==> src/rtl/dmem_access_pkg.sv <==
// Shared CPU types for the MEM stage: word type, decoded operations and
// bus transfer-size encodings, plus small decode helpers.
package dmem_access_pkg;

  typedef logic [31:0] word_t;

  typedef enum logic [4:0] {
    OP_NOP,
    OP_ADD,
    OP_SUB,
    OP_AND,
    OP_OR,
    OP_XOR,
    OP_SLT,
    OP_SLL,
    OP_BEQ,
    OP_J,
    OP_LB,
    OP_LBU,
    OP_LH,
    OP_LHU,
    OP_LW,
    OP_SB,
    OP_SH,
    OP_SW
  } decoded_op_t;

  localparam logic [1:0] SIZE_BYTE = 2'd0;
  localparam logic [1:0] SIZE_HALF = 2'd1;
  localparam logic [1:0] SIZE_WORD = 2'd2;

  function automatic logic is_mem_op(input decoded_op_t op);
    case (op)
      OP_LB, OP_LBU, OP_LH, OP_LHU, OP_LW,
      OP_SB, OP_SH, OP_SW: is_mem_op = 1'b1;
      default:             is_mem_op = 1'b0;
    endcase
  endfunction

  function automatic logic is_store(input decoded_op_t op);
    case (op)
      OP_SB, OP_SH, OP_SW: is_store = 1'b1;
      default:             is_store = 1'b0;
    endcase
  endfunction

  function automatic logic [1:0] op_size(input decoded_op_t op);
    case (op)
      OP_LB, OP_LBU, OP_SB: op_size = SIZE_BYTE;
      OP_LH, OP_LHU, OP_SH: op_size = SIZE_HALF;
      default:              op_size = SIZE_WORD;
    endcase
  endfunction

  // Halfwords need an even address, words a 4-byte aligned one.
  function automatic logic is_misaligned(input decoded_op_t op, input logic [1:0] lo);
    case (op)
      OP_LH, OP_LHU, OP_SH: is_misaligned = lo[0];
      OP_LW, OP_SW:         is_misaligned = (lo != 2'b00);
      default:              is_misaligned = 1'b0;
    endcase
  endfunction

endpackage

==> src/rtl/dmem_access_store_align.sv <==
// Store lane generation: byte enables and lane-replicated write data
// derived from the operation and the low address bits.
module store_align
  import dmem_access_pkg::*;
(
  input  decoded_op_t op,
  input  logic [1:0]  addr_lo,
  input  word_t       wdata,
  output logic [3:0]  wstrb,
  output word_t       lane_wdata
);

  always_comb begin
    wstrb      = 4'b0000;
    lane_wdata = wdata;
    case (op)
      OP_SB: begin
        wstrb      = 4'b0001 << addr_lo;
        lane_wdata = {4{wdata[7:0]}};
      end
      OP_SH: begin
        wstrb      = 4'b0011 << addr_lo;
        lane_wdata = {2{wdata[15:0]}};
      end
      OP_SW: wstrb = 4'b1111;
      default: ;
    endcase
  end

endmodule

==> src/rtl/dmem_access.sv <==
// MEM-stage data memory access unit: drives an SRAM-like request/ack bus,
// one transaction at a time, and stalls the pipeline while it is busy.
module dmem_access
  import dmem_access_pkg::*;
(
  input  logic        clk,
  input  logic        resetn,
  input  logic        in_valid,
  input  decoded_op_t in_op,
  input  word_t       in_addr,
  input  word_t       in_wdata,
  input  logic        flush,
  input  logic        out_ready,
  output logic        stall,
  output logic        out_valid,
  output word_t       out_rd,
  output logic        out_addr_err,
  output logic        data_req,
  output logic        data_wr,
  output logic [1:0]  data_size,
  output logic [31:0] data_addr,
  output logic [31:0] data_wdata,
  output logic [3:0]  data_wstrb,
  input  logic        data_addr_ok,
  input  logic        data_data_ok,
  input  logic [31:0] data_rdata
);

  typedef enum logic [1:0] {
    S_IDLE,
    S_ADDR,
    S_DATA,
    S_HOLD
  } state_t;

  state_t      state_q, state_d;
  decoded_op_t op_q, op_d;
  word_t       addr_q, addr_d;
  word_t       wdata_q, wdata_d;
  word_t       rd_q, rd_d;
  logic        cancel_q, cancel_d;

  logic in_mem;
  logic in_misaligned;
  logic accept;

  // Sub-word loads are shifted down to lane 0 here; extension happens in WB.
  function automatic word_t lane_rd(input decoded_op_t op, input logic [1:0] lo,
                                    input word_t rdata);
    case (op)
      OP_LB, OP_LBU, OP_LH, OP_LHU: lane_rd = rdata >> {lo, 3'b000};
      default:                      lane_rd = rdata;
    endcase
  endfunction

  assign in_mem        = in_valid && is_mem_op(in_op) && !flush;
  assign in_misaligned = is_misaligned(in_op, in_addr[1:0]);
  assign accept        = (state_q == S_IDLE) && in_mem && !in_misaligned;

  always_comb begin
    state_d  = state_q;
    op_d     = op_q;
    addr_d   = addr_q;
    wdata_d  = wdata_q;
    rd_d     = rd_q;
    cancel_d = cancel_q;
    case (state_q)
      S_IDLE: begin
        if (accept) begin
          state_d  = S_ADDR;
          op_d     = in_op;
          addr_d   = in_addr;
          wdata_d  = in_wdata;
          cancel_d = 1'b0;
        end
      end
      S_ADDR: begin
        // Once the address is taken the bus owes us a data beat, so a
        // simultaneous flush has to ride through DATA as a cancel.
        if (data_addr_ok) begin
          state_d  = S_DATA;
          cancel_d = flush;
        end else if (flush) begin
          state_d = S_IDLE;
        end
      end
      S_DATA: begin
        if (data_data_ok) begin
          if (cancel_q || flush) begin
            state_d  = S_IDLE;
            cancel_d = 1'b0;
          end else begin
            state_d = S_HOLD;
            rd_d    = lane_rd(op_q, addr_q[1:0], data_rdata);
          end
        end else if (flush) begin
          cancel_d = 1'b1;
        end
      end
      S_HOLD: begin
        if (flush || out_ready) state_d = S_IDLE;
      end
      default: state_d = S_IDLE;
    endcase
  end

  always_ff @(posedge clk) begin
    if (!resetn) begin
      state_q  <= S_IDLE;
      op_q     <= OP_NOP;
      addr_q   <= '0;
      wdata_q  <= '0;
      rd_q     <= '0;
      cancel_q <= 1'b0;
    end else begin
      state_q  <= state_d;
      op_q     <= op_d;
      addr_q   <= addr_d;
      wdata_q  <= wdata_d;
      rd_q     <= rd_d;
      cancel_q <= cancel_d;
    end
  end

  always_comb begin
    stall        = 1'b0;
    out_valid    = 1'b0;
    out_addr_err = 1'b0;
    out_rd       = '0;
    if (resetn) begin
      case (state_q)
        S_IDLE: begin
          stall = accept;
          if (in_valid && !flush && !is_mem_op(in_op)) out_valid = 1'b1;
          if (in_mem && in_misaligned) begin
            out_valid    = 1'b1;
            out_addr_err = 1'b1;
          end
        end
        S_ADDR, S_DATA: stall = 1'b1;
        S_HOLD: begin
          out_valid = 1'b1;
          stall     = !out_ready;
          out_rd    = rd_q;
        end
        default: ;
      endcase
    end
  end

  // Request fields come straight from the latched copy so they stay stable
  // for however long the bus takes to accept the address.
  assign data_req  = resetn && (state_q == S_ADDR);
  assign data_addr = addr_q;
  assign data_size = op_size(op_q);
  assign data_wr   = is_store(op_q);

  store_align u_store_align (
    .op         (op_q),
    .addr_lo    (addr_q[1:0]),
    .wdata      (wdata_q),
    .wstrb      (data_wstrb),
    .lane_wdata (data_wdata)
  );

endmodule

==> config.mk <==
export PLATFORM = ihp-sg13g2
export DESIGN_NAME = dmem_access
export DESIGN_NICKNAME = d
export VERILOG_FILES = /design/src/rtl/dmem_access_pkg.sv /design/src/rtl/dmem_access_store_align.sv /design/src/rtl/dmem_access.sv
export SDC_FILE = /design/constraint.sdc
export NUM_CORES = 1
export LEC_CHECK = 0
export ABC_AREA = 1
export BUFFER_PORTS_ARGS = -buffer_cell sg13g2_buf_2
export CAP_MARGIN = 10
export CORE_MARGIN = 25
export CORE_UTILIZATION = 45
export CTS_BUF_LIST = sg13g2_buf_8
export DETAILED_ROUTE_END_ITERATION = 16
export GPL_TIMING_DRIVEN = 0
export PLACE_DENSITY_LB_ADDON = 0.08
export SYNTH_ARGS = -nofsm -noshare
export SYNTH_HDL_FRONTEND = slang
export SYNTH_SLANG_ARGS = --single-unit
==> constraint.sdc <==
create_clock -name clk -period 1.9 [get_ports clk]
set_input_delay 0.38 -clock clk [delete_from_list [all_inputs] [get_ports clk]]
set_output_delay 0.38 -clock clk [all_outputs]
set_load 0.005 [all_outputs]
== Word level (Yosys, flattened, before mapping) ==
Memories as Yosys holds them, arrays and structs flattened.
Cells that the tools add are included.
Storage, ports and cells
  flip-flop bits (word level): 104
  memory bits (read-only): 64
  bits of input ports: 108
  output and inout port bits: 107
  word-level logic and storage cells: 94
  memories: 2
Operators by class
  equal/unequal tests: 22
  shift operators: 3
  multiplexer cells: 32
  bitwise gates (word level): 1
  reductions and logical operators: 28
Memories
  (name not given): words 32, width 1, read ports 1, clocked after Yosys merged registers in 0, write ports 0, line dmem_access_pkg.sv:33  | case (op)
  (name not given): words 32, width 1, read ports 1, clocked after Yosys merged registers in 0, write ports 0, line dmem_access_pkg.sv:33
Operators by type and width (count)
  $mux W32: 3
  $pmux W32 S2: 1
  $eq A5 B4 Y1 const B: 8
  $shr A32 B5 Y32: 1
  $eq A5 B5 Y1 const B: 4
  $mux W1: 15
  $mux W2: 6
  $pmux W4 S3: 1
  $reduce_or A3 Y1: 4
  $ne A3 B3 Y1 const B: 3
  $logic_and A1 B1 Y1: 8
  $ne A2 B2 Y1 const B: 4
  $pmux W2 S4: 1
  $pmux W1 S3: 2
  $reduce_and A5 Y1: 1
  $eq A2 B2 Y1 const B: 2
  $logic_not A1 Y1: 4
  $pmux W1 S2: 2
  $pmux W2 S2: 1
  $reduce_and A4 Y1: 1
  $reduce_or A2 Y1: 2
  $reduce_or A4 Y1: 1
  $shl A1 B2 Y4 const A: 1
  $shl A2 B2 Y4 const A: 1
  8 further kinds: 9

== Logic depth before layout (Yosys ltp) ==
Gate-level depths: netlist of the first run.
  word-level depth: 9
  depth in mapped cells: 11
  depth with buffers taken out: 10

== Cells and area by module ==
From an unflattened synthesis of the first run, not the netlist that was laid out.
Second synthesis, totals
  cells, all modules: 758
  area total of the unflattened synthesis: 10863.7 um2
Modules (own cells, without submodules)
  dmem_access: instances 1, cells each 656, area an instance 10029.4 um2, seq. area each 5094.8 um2
  store_align: instances 1, cells each 102, area an instance 834.3 um2, seq. area each 0.0 um2

== Worst setup path before layout of the first run ==
Ideal clock, no wire load.
  kind: input to output
  start point: input in_op[3]
  end point: output stall
  data arrival time: 1.063 ns
  data required time: 1.520 ns
  path slack: 0.457 ns
  stages on the path: 10
  buffers on the path: 3
  path through: inv_1 -> nor2_2 -> nand3_1 -> nand2_1 -> nand2_1 -> nand4_1 -> buf_4 -> buf_8 -> buf_4 -> a21oi_1
Between the ends
  word-level cells in the longest chain between the ends: 7
  elaborated cells on any way between the ends: 16
  classes of those cells: eq/ne (5); mux (3); reduce/logical (7); memory (1)
RTL lines
  from (decl): line dmem_access.sv:9  | input decoded_op_t in_op,
  $mem_v2 Z32 W1 (tied with other cells)
  $logic_and A1 B1 Y1 (tied with other cells): line dmem_access.sv:56  | assign in_mem = in_valid && is_mem_op(in_op) && !flush;
  $logic_and A1 B1 Y1 / $pmux W1 S2 (equally long branches): line dmem_access.sv:56, dmem_access_pkg.sv:57
  $logic_and A1 B1 Y1 / $logic_not A1 Y1 (equally long branches): line dmem_access.sv:58  | assign accept = (state_q == S_IDLE) && in_mem && !in_misaligned;
  $logic_and A1 B1 Y1 *: line dmem_access.sv:58
  $pmux W1 S3 *: line dmem_access.sv:131  | case (state_q)
  $mux W1 *: line dmem_access.sv:130  | if (resetn) begin
  to (decl): line dmem_access.sv:14  | output logic stall,
Every way passes the cells marked *; elsewhere a longest branch is shown, timed or not.

== Worst setup path in the final report of the first run ==
  start point: register op_q[4]
  end point: output data_wdata[19]
Between the ends
  word-level cells in the longest chain between the ends: 2
  elaborated cells on any way between the ends: 3
  classes of those cells: eq/ne (2); mux (1)
RTL lines
  from (decl): line dmem_access.sv:37  | decoded_op_t op_q, op_d;
  from (signal assigned): line dmem_access.sv:117  | op_q <= op_d;
  $eq A5 B5 Y1 / $eq A5 B4 Y1 (equally long branches): line dmem_access_store_align.sv:16  | case (op)
  $pmux W32 S2 *: line dmem_access_store_align.sv:16
  to (decl): line dmem_access.sv:22  | output logic [31:0] data_wdata,
Marked as above.

==> results.tsv, run 1 <==
stage	metric	value	unit
synth	seq_area_frac_synth	48.1	%
run_status	status	finished with violations	
power_and_ir_drop	cellLeakagePower	616	nW
placed_design	placed_area	0.0136	mm2
die	dieHeight	203	um
die	initial_core_util	45.9	%
run	cap_violations	0	
clock_tree	cts_buffers	17	
clock_tree	cts_tree	built	
die	dieArea	0.0414	mm2
setup_path	cp_top_family	buffers and inverters	
placed_design	hpwl	25800	um
finish	layout_common_cells	225 x buf_2, 134 x o21ai_1, 109 x inv_1	
route	ant_nets	0	
clock_tree	clk_path_buf_depth	2	
route	firstDrtPassIters	5	
global_route	grt_start_max_net_pins	17	
synth	yosys_warnings	1	
timing	max_slew_margin	91.0	%
timing	finalHoldViolations	0	
setup_path	slowest_stage	dfrbpq_2	
finish	final_common_cell	buf_2	
finish	final_util	62.6	%
clock_tree	hold_buffers	0	
placed_design	io_buffers	213	
timing	slew_violations	0	
route	vias_per_cell	5.27	
die	taps	0	
route	drcViolationCount	0	
setup_path	worst_ep_required_time	1520	ps
synth	netlist_area	0.0106	mm2
timing	fanout_violations	1	
timing	clock.fmax	557	MHz
power_and_ir_drop	total_power	0.00468	W
route	drt_iter0_markers	391	
global_route	globalRouteOverflowTotal	0	
timing	setup_viol	0	
die	num_rows	40	
worst_hold_path	hp-class	reg2reg	
power_and_ir_drop	irDropWorstVdd	0.0205	V
setup_path	arrival	1420	ps
timing	fin_skew	5.77	ps
setup_path	crit_path_max_fanout	8	
clock_tree	clk_pin_slew	30	ps
setup_path	worstSetupPathType	reg2out	
setup_path	path_cells	inv_2 -> nor4_2 -> buf_1 -> inv_2 -> nor2_1 -> buf_4 -> buf_8 -> nor2_2 -> buf_4 -> buf_4 -> o21ai_1 -> buf_2	
power_and_ir_drop	power_density	324	mW/mm2
clock_tree	clock_latency	240	ps
global_route	antenna_found_initial	0	
route	num_vias	5935	
finish	design_area	0.0144	mm2
synth	synthCells	715	
route	postRouteWirelength	30500	um
synth	synth_cell_types	28	
clock_tree	cts.htree.levels	4	
setup_path	crit_path_max_incr_delay	200	ps
global_route	grt_first_pass_wirelength	44200	um
clock_tree	cts_sinks	104	
setup_path	crit_path_frequent_cell	buf_4	
finish	syn_to_final_growth	36.3	%
setup_path	start_kind	flop	
synth	yosys_register_bits	104	
die	fp.coreArea	0.0231	mm2
clock_tree	cts_root_buf	buf_8	
finish	drive_above_1_share	26.5	%
timing	tightest_slew	226	ps
timing	post-route-period-util	94.5	%
run_status	violations	fanout limit	
finish	layout.nets	1228	
die	num_io_pins	215	
synth	syn-mean-instance-area	14.8	um2
placed_design	gp_congestion	0.581	
finish	n_antenna_cell	0	
setup_path	cp-end-kind	output pin	
timing	finalCriticalPeriod	1800	ps
global_route	grt_pass1_vias	6093	
route	wl_per_cell	27.1	um
global_route	grt_usage	9.74	%
die	fp.dieW	203	um
setup_path	critPathBufInv	8	
==> cells by family (layout without fill, tap and decap cells) <==
group,Yosys count,count (layout),share of synthesized area (%)
AO/OA/AOI/OAI,263,263,23.7
buffers and inverters,168,476,14.1
flip-flops,104,104,48.1
multiplexers,4,4,0.685
other,1,104,0.0685
AND/OR/NAND/NOR,175,175,13.4
==> worst paths after layout <==
check	from	slack, ps	depth (start not counted)	endpoint
max	op_q[4]	100	12	data_wdata[19]
min	data_addr[16]	290	2	data_addr[16]
max reg2reg	state_q[1]	160	12	rd_q[20]
min reg2reg	data_addr[16]	290	2	data_addr[16]
==> stage by stage <==
step	hold WS (ps)	instances	setup slack, ps	TNS, ps
after floorplan	266	818	457	0
after global placement	275	1031	183	0
after detailed placement	279	1082	-334	-9200
after CTS	289	1121	-73.6	-81.4
after global routing	299	1126	-1.84	-3.19
final	286	1126	104	0
==> layer usage <==
layer	vias up	wire, um	GRT usage, %
Metal1	3160	-	-
Metal2	2614	15000	22.8
Metal3	161	14400	16.5
Metal4	0	1120	0.338
Metal5	-	0	0
==> worst min-delay path, stage by stage, from the launching register on <==
cell and delay (ps):
dfrbpq_1 180, inv_1 30, a21oi_1 50
==> timing repair <==
| action | 4_1_cts | 5_1_grt |
|---|---|---|
| pin swaps | 4 | 6 |
| gates resized for setup | 14 | 21 |
| endpoints found under the setup margin | 23 | 26 |
| setup buffers | 14 | 6 |
==> Yosys cell counts (all sizes together) <==
cell	count	area share, %
nor2b	17	1.5
inv	108	5.6
mux2	4	0.68
nor4	1	0.21
a221oi	17	2.3
and2	10	0.86
nand4	2	0.21
and4	1	0.14
nand3	14	1.2
o21ai	134	11
dfrbpq	104	48
and3	1	0.12
buf	60	8.4
nor3	2	0.17
a21oi	95	8.1
nor2	68	4.9
tiehi	1	0.068
a21o	1	0.12
nand2	56	3.9
a22oi	16	1.6
nand2b	3	0.26
==> area by class of cell <==
cell class | count | area (um2)
tie cells | 104 | 755
multi-input cells | 442 | 4020
fillers | 1296 | 8640
repair buffers | 283 | 2580
inverters | 108 | 601
flip-flops and latches | 104 | 5100
plain buffers | 60 | 945
clock inverters | 8 | 43.5
clock buffers | 17 | 401
==> power breakdown <==
group | internal [W] | switching, W
Combinational | 0.000189 | 0.000222
Sequential | 0.00304 | 0.0000201
Clock | 0.000666 | 0.000545
==> state kept, by name, summed over array words and instances (netlist names) <==
signal / cells
cancel_q: 1
data_addr: 32
op_q: 5
rd_q: 32
state_q: 2
wdata_q: 32
(Power assumes the default switching activity.)
==> run 2, diff against run 1 <==
Settings changed: CELL_PAD_IN_SITES_DETAIL_PLACEMENT from default to 2, CELL_PAD_IN_SITES_GLOBAL_PLACEMENT from default to 2, CORE_UTILIZATION 45 to 35.
==> run 2 against run 1 <==
Against the previous run: critical endpoint is now data_wdata[25]; critical path type unchanged; global-route usage is 0.28 points lower; largest power group unchanged; register-to-register slack better by 40 ps; power grew 1.2%; wire length rose by 19%; highest routed layer unchanged; the run still ends with fanout limit unresolved.
==> results.tsv, run 2 (synthesis gave the netlist of run 1 again) <==
stage	metric	value	unit	change
timing	slew_violations	0		unchanged
route	vias_per_cell	5.34		+1.3%
clock_tree	cts.htree.levels	4		unchanged
global_route	antenna_found_initial	0		unchanged
setup_path	reg2reg_slack	200	ps	+40 ps
run_status	status	finished with violations		
finish	n_antenna_cell	0		unchanged
setup_path	start_kind	flop		
finish	final_util	49.4	%	-13 points
die	taps	0		unchanged
clock_tree	clk_pin_slew	40	ps	about the same
clock_tree	cts_root_buf	buf_8		
timing	clock.fmax	548	MHz	-1.7%
timing	setup_viol	0		unchanged
power_and_ir_drop	power.share.switching	17.7	%	+0.84 points
setup_path	crit_path_end	data_wdata[25]		
setup_path	worstReg2RegStart	state_q[1]		
route	wl_per_cell	32.4	um	+19%
route	firstDrtPassIters	4		-1
route	drt_iter0_markers	256		-35%
power_and_ir_drop	power_density	325	mW/mm2	+0.38%
global_route	grt_usage	9.46	%	-0.28 points
die	dieArea	0.0502	mm2	+21%
setup_path	worst_ep_required_time	1520	ps	about the same
setup_path	critical_path.startpoint	op_q[4]		
power_and_ir_drop	p_int	0.00390	W	+0.17%
clock_tree	clk_path_buf_depth	2		unchanged
power_and_ir_drop	cellLeakagePower	978	nW	+59%
timing	fanout_violations	1		unchanged
power_and_ir_drop	seq_power_share	64.6	%	-0.7 points
setup_path	crit_path_max_fanout	8		unchanged
global_route	grt_start_max_net_pins	17		unchanged
power_and_ir_drop	p_sw	0.000836	W	+6.2%
die	fp.coreArea	0.0295	mm2	+28%
clock_tree	hold_buffers	0		unchanged
global_route	grt_pass1_vias	6706		+10%
route	drcViolationCount	0		unchanged
route	num_vias	6018		+1.4%
timing	rsz0062_at_grt	true		
setup_path	ff2ff_path_depth	12		unchanged
finish	final_common_cell	buf_2		
route	postRouteWirelength	36500	um	+19%
setup_path	rr_endpoint	wdata_q[26]		
die	num_io_pins	215		unchanged
global_route	grt_first_pass_wirelength	52400	um	+18%
die	num_rows	45		+13%
power_and_ir_drop	irDropWorstVdd	0.00628	V	-69%
timing	tightest_slew	246	ps	+19.2 ps
timing	post-route-period-util	96.1	%	+1.6 points
run_status	violations	fanout limit		
global_route	globalRouteOverflowTotal	0		unchanged
placed_design	gp_congestion	0.565		-2.9%
timing	finalCriticalPeriod	1830	ps	+30.5 ps
placed_design	hpwl	30300	um	+18%
clock_tree	cts_tree	built		
die	fp.dieW	224	um	+10%
timing	fin_skew	5.96	ps	+0.187 ps
route	ant_nets	0		unchanged
die	initial_core_util	35.9	%	-10 points
clock_tree	cts_buffers	17		unchanged
finish	syn_to_final_growth	37.4	%	
timing	hold_slack	288	ps	+1.84 ps
clock_tree	clock_latency	240	ps	about the same
run	cap_violations	0		unchanged
setup_path	arrival	1450	ps	+30 ps
placed_design	io_buffers	213		unchanged
die	dieHeight	224	um	+10%
worst_hold_path	hp-class	reg2reg		
timing	max_slew_margin	90.2	%	-0.77 points
power_and_ir_drop	clockPowerShare	26.2	%	+0.3 points
finish	drive_above_1_share	27.2	%	+0.78 points
power_and_ir_drop	p_comb_share	9.2	%	+0.4 points
finish	fillers	2022		+56%
clock_tree	cts_sinks	104		unchanged
finish	layout.nets	1229		+0.081%
timing	finalHoldViolations	0		unchanged
setup_path	cp-end-kind	output pin		
finish	layout_common_cells	231 x buf_2, 134 x o21ai_1, 109 x inv_1		
setup_path	worstSetupPathType	reg2out		
run 2: cell types whose count changed in the layout (fill, tap and decap cells not counted), sizes merged:
| cell | before | now |
|---|---|---|
| buf | 360 | 361 |
run 2: layout make-up:
type                       instances  area [um2]  share of cell area, %
timing repair buffer             284        2670                   18.4
clock buffer                      17         401                   2.75
tie                              104         755                   5.18
multi-input combinational        442        4020                   27.6
clock inverter                     8        43.5                  0.299
inverter                         108         601                   4.12
sequential                       104        5100                   35.0
buffer                            60         965                   6.63
run 2: worst max-delay path: stages (launching register included):
cell and delay (ps):
dfrbpq_2 190, buf_1 80, nor2_2 50, and4_1 90
buf_2 100, buf_8 100, nor2_2 100, buf_1 110
inv_2 60, buf_8 90, o21ai_1 120, buf_2 110
run 2: worst min path at each step:
stage / start / endpoint / cells past startpoint
after global placement: data_addr[2] / data_addr[2] / 2
after global routing: data_addr[2] / data_addr[2] / 2
after CTS: wdata_q[17] / wdata_q[17] / 2
after floorplan: wdata_q[16] / wdata_q[16] / 2
after detailed placement: wdata_q[17] / wdata_q[17] / 2
final: data_addr[10] / data_addr[10] / 2
run 2: stage by stage:
step / worst slack (ps) / instance area, um2 / std cells / power, W / TNS, ps
after floorplan: 457 / 11300 / 818 / 0.00327 / 0
after global placement: 152 / 13300 / 1031 / 0.00347 / 0
after detailed placement: -382 / 13600 / 1082 / 0.00349 / -10560
after CTS: 1.94 / 14300 / 1120 / 0.00474 / 0
after global routing: -51.6 / 14600 / 1127 / 0.00489 / -218
final: 73.6 / 14600 / 1127 / 0.00473 / 0
run 2: repair_timing:
action / CTS / global route
setup buffers: 14 / 11
resized for setup: 24 / 29
setup endpoints to repair: 25 / 74
pin swaps: 6 / 7
run 2: power by group through the flow:
stage	logic, W	registers, W	clock network (W)
after floorplan	0.000191	0.00308	0
after global placement	0.000382	0.00309	0
after global routing	0.000482	0.00306	0.00135
after CTS	0.000418	0.00306	0.00127
after detailed placement	0.000405	0.00309	0
final	0.000436	0.00306	0.00124
run 2: metal layers:
| metal | track usage [%] | routed length, um | vias up | share of wire, % |
|---|---|---|---|---|
| Metal3 | 15.9 | 17000 | 65 | 47 |
| Metal5 | 0 | 0 | - | 0 |
| Metal1 | - | - | 3163 | - |
| Metal2 | 22.5 | 19000 | 2790 | 52 |
| Metal4 | 0.103 | 492 | 0 | 1.3 |
